--- src/rtl/game_clock_core_if.sv ---
// Control pulses in, packed per-player mm:ss clocks and status out.
// The master side drives the button pulses; the slave side is the clock core.
interface game_clock_core_if #(
  parameter int N_PLAYERS = 2,
  parameter int AW        = 3
);
  logic                   start;
  logic                   pause;
  logic                   set_min;
  logic                   set_sec;
  logic [5:0]             inc_sec;
  logic                   turn_done;
  logic [N_PLAYERS*7-1:0] min_out;
  logic [N_PLAYERS*6-1:0] sec_out;
  logic [AW-1:0]          active;
  logic [1:0]             state;
  logic [N_PLAYERS-1:0]   flag;

  modport master (
    output start, pause, set_min, set_sec, inc_sec, turn_done,
    input  min_out, sec_out, active, state, flag
  );

  modport slave (
    input  start, pause, set_min, set_sec, inc_sec, turn_done,
    output min_out, sec_out, active, state, flag
  );
endinterface

--- src/rtl/game_clock_core.sv ---
// N-player game clock: per-player mm:ss down-counters, turn rotation with Fischer
// increment, pause and timeout flagging. Outputs are registered; pulses act the cycle they are high.
module game_clock_core #(
  parameter int N_PLAYERS = 2,
  parameter int TICK_DIV  = 100000000,
  parameter int INIT_MIN  = 5,
  parameter int MAX_MIN   = 99,
  parameter int AW        = 3
) (
  input  logic             clk,
  input  logic             rst_n,
  game_clock_core_if.slave bus
);

  localparam int            PW     = (TICK_DIV > 1) ? $clog2(TICK_DIV) : 1;
  localparam logic [PW-1:0] TOP    = PW'(TICK_DIV - 1);
  localparam logic [6:0]    MAX_M  = 7'(MAX_MIN);
  localparam logic [6:0]    INIT_M = 7'(INIT_MIN);
  localparam logic [AW-1:0] LAST   = AW'(N_PLAYERS - 1);

  typedef enum logic [1:0] {
    S_IDLE  = 2'b00,
    S_RUN   = 2'b01,
    S_PAUSE = 2'b10,
    S_FLAG  = 2'b11
  } state_e;

  state_e               state_q, state_d;
  logic [AW-1:0]        active_q, active_d;
  logic [N_PLAYERS-1:0] flag_q, flag_d;
  logic [PW-1:0]        presc_q, presc_d;
  logic [6:0]           min_q [N_PLAYERS];
  logic [6:0]           min_d [N_PLAYERS];
  logic [5:0]           sec_q [N_PLAYERS];
  logic [5:0]           sec_d [N_PLAYERS];

  // Fischer increment with carry into minutes, saturating at MAX_MIN:59.
  function automatic logic [12:0] add_inc(input logic [6:0] m, input logic [5:0] s,
                                          input logic [5:0] inc);
    logic [6:0] ssum;
    logic [7:0] msum;
    ssum = {1'b0, s} + {1'b0, inc};
    msum = {1'b0, m};
    if (ssum >= 7'd60) begin
      ssum = ssum - 7'd60;
      msum = msum + 8'd1;
    end
    if (ssum > 7'd59) ssum = 7'd59;
    if (msum > {1'b0, MAX_M}) return {MAX_M, 6'd59};
    return {msum[6:0], ssum[5:0]};
  endfunction

  always_comb begin
    state_d  = state_q;
    active_d = active_q;
    flag_d   = flag_q;
    presc_d  = presc_q;
    for (int i = 0; i < N_PLAYERS; i++) begin
      min_d[i] = min_q[i];
      sec_d[i] = sec_q[i];
    end

    case (state_q)
      S_IDLE: begin
        for (int i = 0; i < N_PLAYERS; i++) begin
          if (bus.set_min) min_d[i] = (min_q[i] == MAX_M) ? 7'd0 : min_q[i] + 7'd1;
          if (bus.set_sec) sec_d[i] = (sec_q[i] == 6'd50) ? 6'd0 : sec_q[i] + 6'd10;
        end
        if (bus.start && (min_q[0] != 7'd0 || sec_q[0] != 6'd0)) begin
          state_d  = S_RUN;
          active_d = '0;
          presc_d  = '0;
        end
      end

      S_RUN: begin
        // Handover beats both pause and a coincident tick.
        if (bus.turn_done) begin
          presc_d  = '0;
          active_d = (active_q == LAST) ? '0 : active_q + 1'b1;
          for (int i = 0; i < N_PLAYERS; i++) begin
            if (AW'(i) == active_q) {min_d[i], sec_d[i]} = add_inc(min_q[i], sec_q[i], bus.inc_sec);
          end
        end else if (bus.pause) begin
          state_d = S_PAUSE;
        end else if (presc_q == TOP) begin
          presc_d = '0;
          for (int i = 0; i < N_PLAYERS; i++) begin
            if (AW'(i) == active_q) begin
              if (sec_q[i] != 6'd0) begin
                sec_d[i] = sec_q[i] - 6'd1;
              end else if (min_q[i] != 7'd0) begin
                min_d[i] = min_q[i] - 7'd1;
                sec_d[i] = 6'd59;
              end else begin
                flag_d[i] = 1'b1;
                state_d   = S_FLAG;
              end
            end
          end
        end else begin
          presc_d = presc_q + 1'b1;
        end
      end

      S_PAUSE: begin
        if (bus.pause) state_d = S_RUN;
      end

      default: begin
        if (bus.start) begin
          state_d  = S_IDLE;
          active_d = '0;
          flag_d   = '0;
          for (int i = 0; i < N_PLAYERS; i++) begin
            min_d[i] = INIT_M;
            sec_d[i] = 6'd0;
          end
        end
      end
    endcase
  end

  always_ff @(posedge clk or negedge rst_n) begin
    if (!rst_n) begin
      state_q  <= S_IDLE;
      active_q <= '0;
      flag_q   <= '0;
      presc_q  <= '0;
      for (int i = 0; i < N_PLAYERS; i++) begin
        min_q[i] <= INIT_M;
        sec_q[i] <= 6'd0;
      end
    end else begin
      state_q  <= state_d;
      active_q <= active_d;
      flag_q   <= flag_d;
      presc_q  <= presc_d;
      for (int i = 0; i < N_PLAYERS; i++) begin
        min_q[i] <= min_d[i];
        sec_q[i] <= sec_d[i];
      end
    end
  end

  always_comb begin
    for (int i = 0; i < N_PLAYERS; i++) begin
      bus.min_out[7*i +: 7] = min_q[i];
      bus.sec_out[6*i +: 6] = sec_q[i];
    end
  end

  assign bus.active = active_q;
  assign bus.state  = state_q;
  assign bus.flag   = flag_q;

endmodule
--- src/flat_wrapper.sv ---
// flat-port wrapper written by rule: the top's interface ports become plain ports
module game_clock_core_flat 
#(
  parameter int N_PLAYERS = 2,
  parameter int TICK_DIV  = 100000000,
  parameter int INIT_MIN  = 5,
  parameter int MAX_MIN   = 99,
  parameter int AW        = 3
)
  (clk, rst_n, bus_start, bus_pause, bus_set_min, bus_set_sec, bus_inc_sec, bus_turn_done, bus_min_out, bus_sec_out, bus_active, bus_state, bus_flag);
  game_clock_core_if #(.N_PLAYERS(N_PLAYERS), .AW(AW)) bus_i ();
  input  logic clk;
  input  logic rst_n;
  input wire logic [$bits(bus_i.start)-1:0] bus_start;
  input wire logic [$bits(bus_i.pause)-1:0] bus_pause;
  input wire logic [$bits(bus_i.set_min)-1:0] bus_set_min;
  input wire logic [$bits(bus_i.set_sec)-1:0] bus_set_sec;
  input wire logic [$bits(bus_i.inc_sec)-1:0] bus_inc_sec;
  input wire logic [$bits(bus_i.turn_done)-1:0] bus_turn_done;
  output wire logic [$bits(bus_i.min_out)-1:0] bus_min_out;
  output wire logic [$bits(bus_i.sec_out)-1:0] bus_sec_out;
  output wire logic [$bits(bus_i.active)-1:0] bus_active;
  output wire logic [$bits(bus_i.state)-1:0] bus_state;
  output wire logic [$bits(bus_i.flag)-1:0] bus_flag;
  assign bus_i.start = bus_start;
  assign bus_i.pause = bus_pause;
  assign bus_i.set_min = bus_set_min;
  assign bus_i.set_sec = bus_set_sec;
  assign bus_i.inc_sec = bus_inc_sec;
  assign bus_i.turn_done = bus_turn_done;
  assign bus_min_out = bus_i.min_out;
  assign bus_sec_out = bus_i.sec_out;
  assign bus_active = bus_i.active;
  assign bus_state = bus_i.state;
  assign bus_flag = bus_i.flag;
  game_clock_core #(.N_PLAYERS(N_PLAYERS), .TICK_DIV(TICK_DIV), .INIT_MIN(INIT_MIN), .MAX_MIN(MAX_MIN), .AW(AW)) u_core (.clk(clk), .rst_n(rst_n), .bus(bus_i));
endmodule
--- config.mk ---
export PLATFORM = ihp-sg13g2
export DESIGN_NAME = game_clock_core_flat
export DESIGN_NICKNAME = d
export VERILOG_FILES = /design/src/rtl/game_clock_core_if.sv /design/src/rtl/game_clock_core.sv /design/src/flat_wrapper.sv
export SDC_FILE = /design/constraint.sdc
export NUM_CORES = 1
export LEC_CHECK = 0
export BUFFER_PORTS_ARGS = -buffer_cell sg13g2_buf_4
export CAP_MARGIN = 20
export CORE_MARGIN = 20
export CORE_UTILIZATION = 55
export DETAILED_ROUTE_END_ITERATION = 7
export PLACE_DENSITY_LB_ADDON = 0.12
export SETUP_SLACK_MARGIN = 0.1
export SKIP_CTS_REPAIR_TIMING = 1
export SLEW_MARGIN = 20
export SYNTH_ARGS = -nofsm -noshare
export SYNTH_HDL_FRONTEND = slang
export SYNTH_SLANG_ARGS = --single-unit
--- constraint.sdc ---
create_clock -name clk -period 4.5 [get_ports clk]
set_input_delay 0.45 -clock clk [delete_from_list [all_inputs] [get_ports clk]]
set_output_delay 0.45 -clock clk [all_outputs]
set_load 0.01 [all_outputs]
==> results of run 1 <==
-- state kept, by name, indices dropped and copies added, names as in the netlist --
signal	flops
u_core.bus.sec_out	12
u_core.bus.min_out	14
u_core.bus.active	3
u_core.presc_q	27
u_core.bus.flag	2
u_core.bus.state	2
-- worst max-delay path, stage by stage, from the launching register on --
cell and delay, ps:
dfrbpq_1 260, and4_1 270, nand4_1 280, nor2_1 170, nand2_2 180, or3_1 190, a22oi_1 270, buf_1 210
inv_1 120, a21oi_1 100, and4_1 150
-- routing by layer --
| metal | global-route usage | up-vias | share of wire |
|---|---|---|---|
| Metal1 | - | 3099 | - |
| Metal2 | 0.255 | 2925 | 0.48 |
| Metal3 | 0.164 | 298 | 0.46 |
| Metal4 | 0.00350 | 6 | 0.058 |
| Metal5 | 0 | - | 0.0015 |
-- kinds of logic (layout without fill, tap and decap cells) --
family	after synthesis	after routing
xor+xnor	27	27
mux	12	12
flops	60	60
buf+inv	130	188
simple gates	359	359
compound gates	256	256
-- stage by stage --
stage,area [µm²],power [mW],hold WS [ps],util,setup WS (ps)
after detailed placement,10700,2.52,283,0.592,2100
after floorplan,10300,2.11,260,-,2540
after CTS,11100,2.96,292,0.615,2260
after global placement,10700,2.48,276,0.592,2110
final,11100,2.98,290,0.615,2190
after global routing,11100,3.17,312,0.615,2030
-- worst paths after layout --
check                                               startpoint                                 end  slack, ps  cells past startpoint
worst max-delay path             u_core.presc_q[0]$_DFFE_PN0P_   u_core.bus.min_out[8]$_DFFE_PN0P_       2190                     10
worst min-delay path            u_core.presc_q[18]$_DFFE_PN0P_      u_core.presc_q[18]$_DFFE_PN0P_        290                      2
worst max register to register   u_core.presc_q[0]$_DFFE_PN0P_   u_core.bus.min_out[8]$_DFFE_PN0P_       2190                     10
worst min register to register  u_core.presc_q[18]$_DFFE_PN0P_      u_core.presc_q[18]$_DFFE_PN0P_        290                      2
max in group asynchronous                                rst_n   u_core.bus.sec_out[7]$_DFFE_PN0P_       3620                      3
min in group asynchronous                                rst_n  u_core.bus.min_out[12]$_DFFE_PN0P_        330                      1
-- cell type report --
| type | count | area, µm² |
|---|---|---|
| clock buffer | 17 | 392 |
| clock inverter | 4 | 21.8 |
| fill | 1012 | 6960 |
| inverter | 47 | 267 |
| multi-input combinational | 654 | 6320 |
| sequential | 60 | 2940 |
| timing repair buffer | 120 | 1200 |
-- cell usage after synthesis, types with 2 or more instances --
cell      instances  area share
nor2_1           87       0.061
dfrbpq_1         60        0.28
nor4_1           13       0.014
buf_4             8       0.011
buf_8             5       0.011
nor3_1           29       0.025
buf_2            16       0.014
a21o_1           18       0.022
or3_1             4      0.0049
buf_1            53       0.037
xnor2_1          17       0.024
xor2_1           10       0.014
or2_1            14       0.012
nand3_1          33       0.029
o21ai_1         120        0.11
nand2b_1         14       0.012
nand3b_1          6      0.0074
and4_1            4      0.0056
inv_1            43       0.023
nor2b_1          10      0.0088
nor4_2            2      0.0042
and3_1           11       0.014
a22oi_1          24       0.025
mux2_1           12       0.021
inv_2             3      0.0021
a21oi_1          71       0.062
nand4_1          20       0.021
nand2_1          86       0.060
and2_1           21       0.018
a221oi_1         21       0.030
a21oi_2           2      0.0028
-- power breakdown --
part	switching (mW)	internal, mW
Sequential	0.102	0.903
Clock	0.166	0.270
Combinational	0.962	0.579
==> key figures, run 1 <==
Run status
  – Status: finished, violations left
  – Violated checks: fanout limit

Routing
  – DRT iter0 DRCs: 430
  – Total number of vias: 6328
  – DR vias/cell: 7.02
  – Drt first pass iters: 5
  – WL final: 23700 µm
  – Post-detailed-route count of antenna-violating nets: 0
  – DR DRC count: 0
  – Wl on Metal2: 11500 µm
  – DR WL Metal3: 10900 µm
  – Metal4 wire length: 1380 µm
  – Wire per inst: 26.3 µm

Synth
  – Synthesized Nets: 857
  – XOR/XNOR Fraction of Synth Area: 0.0379
  – Top FF cell, synth: dfrbpq_1
  – Post-synthesis mux area share: 0.0211
  – Mapped Cells: 844
  – Synth cell types: 38
  – Synthesized area: 0.0103 mm²
  – Compound-gate portion of the synthesized area: 0.247
  – Post-Syn Area per Cell: 12.2 µm²
  – Simple-gate share of the synthesized area: 0.305
  – YS warnings: 1
  – Post-synthesis register bit count: 60
  – Register area share after synthesis: 0.284
  – Largest family of logic cells by synthesized area: simple AND/OR/NAND/NOR gates

Timing
  – Setup TNS: 0 ps
  – Worst clock skew: 5.48 ps
  – Max-fanout violation count: 1
  – Fin. Hold Viols: 0
  – Unrepaired setup endpoints after global routing: false
  – Max frequency: 432 MHz
  – Count of final setup violators: 0
  – Fin crit share: 0.514
  – Max_slew headroom: 0.820
  – Worst slew pin tran: 452 ps
  – Tmin final: 2310 ps
  – Pins over their slew limit: 0

Setup path
  – WS Path Type: reg2reg
  – CP Capture Type: flip-flop
  – CP required: 4720 ps
  – CP arrival: 2530 ps
  – Crit-path max FO: 8
  – Startpoint Class: flip-flop

Clock network
  – CTS Sinks: 60
  – Clock Pin Slew Worst Setup and Hold Paths: 30 ps
  – Max Root-Sink Buffers: 2
  – Root buffer cell: buf_4
  – Worst-skew pair later-pin latency: 340 ps
  – CTS tree: built
  – Htree depth: 4
  – CTS Buf Count: 17

Die
  – Die ar.: 0.0314 mm²
  – Die H: 177 µm
  – Core Region: 0.0181 mm²
  – Initial core utilization: 0.571
  – # Taps: 0
  – DIE WIDTH: 177 µm
  – Row cnt: 35
  – I/O pin count: 46

Cells and area
  – Final Instance Count excl. Fillers: 902
  – Most frequent cells in the layout: o21ai_1 (120), nor2_1 (87), nand2_1 (86), buf_1 (75), a21oi_1 (71)
  – Final nets: 913
  – Share of cells above drive strength 1: 0.0820
  – N_diodes: 0
  – Syn-to-layout area delta: 7.76%
  – Most common cell after layout, fill and taps aside: o21ai_1

Power
  – Maximum VDD drop: 0.00326 V
  – P_leak: 486 nW
  – P per Cell Area: 268 mW/mm²

GRT
  – Global-route wire length before repair: 38000 µm
  – Grt total ovfl: 0
  – Vias in the first global route: 5951
  – GRT Resource Usage Total: 0.103
  – Largest net degree at the start of global routing: 17
  – Initial antenna violation count: 0

Place
  – Placed cells: 881
  – Gpl congestion: 0.487
  – DP HPWL: 18300 µm
  – Port Buf Inserts: 45

Min path
  – Worst hold path type: reg2reg

Run
  – Max-cap violations: 0
No activity file was read; power rests on OpenSTA's default activity.
==> inputs of run 2 (changes only) <==
==> constraint.sdc (replaced) <==
create_clock -name clk -period 2.35 [get_ports clk]
set_input_delay 0.235 -clock clk [delete_from_list [all_inputs] [get_ports clk]]
set_output_delay 0.235 -clock clk [all_outputs]
set_load 0.01 [all_outputs]
==> run 2 against run 1 <==
Net effect: the flow still finishes with violations (fanout limit); routed wire length up 0.53%; count of clock-buffer cells in the layout unchanged; die area stayed put; fmax increased by 8.8%; sequential cell count stayed put; clock skew shrank 0.88 ps; critical path depth is the same; final cell count rose by 1.6%; total power increased by 93%.
==> key figures, run 2 (synthesis gave the netlist of run 1 again) <==
Run status
  – Status: finished, violations left
  – Violated checks: fanout limit

Routing
  – DRT iter0 DRCs: 519
  – Drt first pass iters: 5
  – WL final: 23900 µm
  – Wire per inst: 26.0 µm
  – Total number of vias: 6369
  – Post-detailed-route count of antenna-violating nets: 0
  – DR vias/cell: 6.95
  – DR DRC count: 0

Timing
  – Max-fanout violation count: 1
  – Worst clock skew: 4.60 ps
  – Pins over their slew limit: 0
  – Fin. Hold Viols: 0
  – Worst slew pin tran: 383 ps
  – Fin crit share: 0.904
  – Final hold slack: 122 ps
  – Unrepaired setup endpoints after global routing: false
  – Tmin final: 2120 ps
  – Max frequency: 471 MHz
  – Setup TNS: 0 ps
  – Count of final setup violators: 0
  – Max_slew headroom: 0.847

Cells and area
  – Share of cells above drive strength 1: 0.0852
  – Most common cell after layout, fill and taps aside: o21ai_1
  – Syn-to-layout area delta: 8.85%
  – Largest register by flop count: u_core.presc_q
  – Final nets: 927
  – N_diodes: 0
  – Most frequent cells in the layout: o21ai_1 (120), nor2_1 (87), nand2_1 (86), buf_1 (86), a21oi_1 (70)
  – Max reg flops: 27
  – Final non-filler cell area: 0.0112 mm²
  – Core Util, Final: 0.621

Setup path
  – Crit-path cells: a21o_1 -> a21oi_2 -> a221oi_1 -> nand3_1 -> a21o_1 -> a221oi_1 -> o21ai_1 -> and2_1 -> a221oi_1 -> inv_1
  – CP arrival: 2340 ps
  – CP Buf/Inv Count: 1
  – CP required: 2570 ps
  – Crit-path max FO: 8
  – CP delay by family, top: compound AO/OA/AOI/OAI gates
  – WS Path Type: reg2reg
  – Startpoint Class: flip-flop
  – Crit path from: u_core.bus.sec_out[6]$_DFFE_PN0P_
  – Reg2reg start: u_core.bus.sec_out[6]$_DFFE_PN0P_
  – Slowest stage cell, crit path: a221oi_1
  – CP Capture Type: flip-flop
  – Most used cell, CP: a221oi_1
  – Crit path largest cell delay: 320 ps

Place
  – DP HPWL: 18800 µm
  – Gpl congestion: 0.475
  – Placed Area: 0.0108 mm²
  – Port Buf Inserts: 45

Die
  – I/O pin count: 46
  – DIE WIDTH: 177 µm
  – # Taps: 0
  – Die H: 177 µm
  – Core Region: 0.0181 mm²
  – Die ar.: 0.0314 mm²
  – Initial core utilization: 0.571
  – Row cnt: 35

Clock network
  – Max Root-Sink Buffers: 2
  – Root buffer cell: buf_4
  – CTS tree: built
  – CTS Sinks: 60
  – Clock Pin Slew Worst Setup and Hold Paths: 30 ps
  – CTS Buf Count: 17
  – Htree depth: 4
  – Worst-skew pair later-pin latency: 330 ps

GRT
  – Largest net degree at the start of global routing: 17
  – Vias in the first global route: 5990
  – Initial antenna violation count: 0
  – GRT Resource Usage Total: 0.103
  – Grt total ovfl: 0
  – Global-route wire length before repair: 38400 µm

Run
  – Max-cap violations: 0

Min path
  – Worst hold path type: in2async

Power
  – Maximum VDD drop: 0.00610 V
  – P per Cell Area: 511 mW/mm²
  – P_leak: 476 nW
## run 2: metal layers
| layer | up-vias | GRT usage | wire (µm) |
|---|---|---|---|
| Metal2 | 2926 | 0.265 | 11700 |
| Metal3 | 317 | 0.158 | 10700 |
| Metal1 | 3124 | - | - |
| Metal5 | - | 0 | 8 |
| Metal4 | 2 | 0.00219 | 1510 |
## run 2: layout make-up
class | count | area [µm²]
clock buffer | 17 | 392
inverter | 47 | 267
fill | 1011 | 6850
timing repair buffer | 134 | 1300
sequential | 60 | 2940
clock inverter | 4 | 21.8
multi-input combinational | 654 | 6320
## run 2: final timing paths
check	end	slack [ps]	depth (start not counted)
worst max-delay path	u_core.bus.min_out[11]$_DFFE_PN0P_	230	10
worst min-delay path	u_core.bus.min_out[0]$_DFFE_PN1P_	120	1
worst max register to register	u_core.bus.min_out[11]$_DFFE_PN0P_	230	10
worst min register to register	u_core.presc_q[5]$_DFFE_PN0P_	290	1
max in group asynchronous	u_core.bus.sec_out[10]$_DFFE_PN0P_	1560	4
min in group clk	u_core.bus.state[1]$_DFFE_PN0P_	210	5
## run 2: stage by stage
step / cells / setup WS, ps / power, mW
3_5_place_dp: 895 / 197 / 4.86
3_3_place_gp: 895 / 304 / 4.77
5_1_grt: 916 / 104 / 6.13
6_report: 916 / 225 / 5.75
2_1_floorplan: 844 / 507 / 4.04
4_1_cts: 916 / 236 / 5.71
## run 2: report_power, final
| group | switching (mW) | internal, mW | total, mW |
|---|---|---|---|
| combinational | 1.87 | 1.13 | 3.00 |
| clock | 0.315 | 0.517 | 0.832 |
| sequential | 0.192 | 1.73 | 1.92 |
==> inputs of run 3 (changes only) <==
--- a/config.mk
+++ b/config.mk
@@ -10,6 +10,7 @@
 export CORE_MARGIN = 20
 export CORE_UTILIZATION = 55
 export DETAILED_ROUTE_END_ITERATION = 7
+export GPL_TIMING_DRIVEN = 0
 export PLACE_DENSITY_LB_ADDON = 0.12
 export SETUP_SLACK_MARGIN = 0.1
 export SKIP_CTS_REPAIR_TIMING = 1
==> run 3 against run 2 <==
Net effect: the run still ends with fanout limit unresolved; sequential power shrank 5%; hold slack gained 76 ps; register-to-register slack lost 50 ps; sequential share of layout area shrank 1.7 points; sequential cell count is the same; fmax shrank 2.4%; critical endpoint is now u_core.bus.sec_out[9]$_DFFE_PN0P_; largest power group unchanged; highest routed layer unchanged.
==> key figures, run 3 (synthesis gave the netlist of run 1 again) <==
Setup path
  – CP arrival: 2370 ps
  – Crit-path max FO: 8
  – R2r setup slk: 170 ps
  – WS Path Type: reg2reg
  – Startpoint Class: flip-flop
  – CP Buf/Inv Count: 4
  – CP delay by family, top: compound AO/OA/AOI/OAI gates
  – CP Capture Type: flip-flop
  – Crit-path cells: buf_16 -> buf_2 -> and3_2 -> a21oi_2 -> a221oi_1 -> buf_2 -> nand3_1 -> a21o_1 -> a221oi_1 -> buf_2 -> o21ai_1 -> a21oi_1 -> o21ai_1 -> a21oi_1
  – Crit path largest cell delay: 230 ps
  – Most used cell, CP: buf_2
  – CP required: 2540 ps
  – Slowest stage cell, crit path: dfrbpq_2

Die
  – Die H: 177 µm
  – Die ar.: 0.0314 mm²
  – I/O pin count: 46
  – Initial core utilization: 0.571
  – DIE WIDTH: 177 µm
  – # Taps: 0
  – Core Region: 0.0181 mm²
  – Row cnt: 35

Routing
  – WL final: 25800 µm
  – Drt first pass iters: 5
  – DR vias/cell: 6.81
  – Wire per inst: 26.2 µm
  – Post-detailed-route count of antenna-violating nets: 0
  – DRT iter0 DRCs: 564
  – DR DRC count: 0
  – Total number of vias: 6699

Cells and area
  – Syn-to-layout area delta: 16.3%
  – Max reg flops: 27
  – Most common cell after layout, fill and taps aside: o21ai_1
  – Most frequent cells in the layout: o21ai_1 (120), buf_1 (108), nand2_1 (86), nor2_1 (84), a21oi_1 (69)
  – Core Util, Final: 0.664
  – Largest register by flop count: u_core.presc_q
  – Final non-filler cell area: 0.0120 mm²
  – Share of cells above drive strength 1: 0.136
  – Final Instance Count excl. Fillers: 984
  – Final nets: 995
  – N_diodes: 0

Timing
  – Unrepaired setup endpoints after global routing: true
  – Worst slew pin tran: 388 ps
  – Tmin final: 2180 ps
  – Max-fanout violation count: 1
  – Fin. Hold Viols: 0
  – Count of final setup violators: 0
  – Pins over their slew limit: 0
  – Max frequency: 459 MHz
  – Fin worst setup slack: 172 ps
  – Fin crit share: 0.927
  – Worst clock skew: 7.50 ps
  – Max_slew headroom: 0.845

GRT
  – Largest net degree at the start of global routing: 17
  – Global-route wire length before repair: 40500 µm
  – Initial antenna violation count: 0
  – Vias in the first global route: 6264
  – Grt total ovfl: 0
  – GRT Resource Usage Total: 0.110

Clock network
  – Worst-skew pair later-pin latency: 330 ps
  – Root buffer cell: buf_4
  – CTS Buf Count: 17
  – CTS tree: built
  – Clock Pin Slew Worst Setup and Hold Paths: 30 ps
  – CTS Sinks: 60
  – Htree depth: 4
  – Max Root-Sink Buffers: 2

Place
  – Placed cells: 946
  – Gpl congestion: 0.476
  – Port Buf Inserts: 41
  – Post-Place Setup Slack: -96.2 ps
  – Placed Area: 0.0114 mm²
  – DP HPWL: 20000 µm

Run
  – Max-cap violations: 0

Power
  – Maximum VDD drop: 0.0125 V
  – P per Cell Area: 510 mW/mm²
  – Overall Power: 6.13 mW
  – P_leak: 442 nW

Run status
  – Violated checks: fanout limit
  – Status: finished, violations left

Min path
  – Worst hold path type: in2reg
run 3: through the flow:
step	hold WS, ps	TNS (ps)
floorplan	260	0
global placement	277	0
detailed placement	292	-795
CTS	189	-652
global route	183	0
finish	198	0
run 3: final cells by class:
class / instances / area [µm²]
Buffer: 83 / 813
Clock buffer: 17 / 392
Clock inverter: 4 / 21.8
Fill cell: 979 / 6080
Inverter: 47 / 269
Multi-Input combinational cell: 654 / 6360
Sequential cell: 60 / 2940
Timing Repair Buffer: 119 / 1220
run 3: path summary, 6_finish.rpt:
kind / startpoint / to / cells past startpoint
max: u_core.bus.sec_out[7]$_DFFE_PN0P_ / u_core.bus.sec_out[9]$_DFFE_PN0P_ / 14
max in group asynchronous: rst_n / u_core.bus.min_out[0]$_DFFE_PN1P_ / 4
min reg2reg: u_core.bus.flag[0]$_DFFE_PN0P_ / u_core.bus.flag[0]$_DFFE_PN0P_ / 2
min: bus_pause / u_core.bus.state[1]$_DFFE_PN0P_ / 5
min in group asynchronous: rst_n / u_core.bus.sec_out[2]$_DFFE_PN0P_ / 2
max reg2reg: u_core.bus.sec_out[7]$_DFFE_PN0P_ / u_core.bus.sec_out[9]$_DFFE_PN0P_ / 14
run 3: routing by layer:
| metal | vias up | routed length, µm | track usage |
|---|---|---|---|
| Metal1 | 3264 | - | - |
| Metal2 | 3079 | 12600 | 0.277 |
| Metal3 | 348 | 11500 | 0.173 |
| Metal4 | 8 | 1670 | 0.00350 |
| Metal5 | - | 71 | 0 |
run 3: power by group:
part           internal, mW  switching [mW]
clock                 0.517           0.323
combinational          1.39            2.08
sequential             1.73          0.0995
run 3: worst register-to-register path: cells and delay by family (launching register included):
kind,cells,stage delay [ps]
AO/OA/AOI/OAI,8,1060
buffers and inverters,4,460
flip-flops,1,230
AND/OR/NAND/NOR,2,300
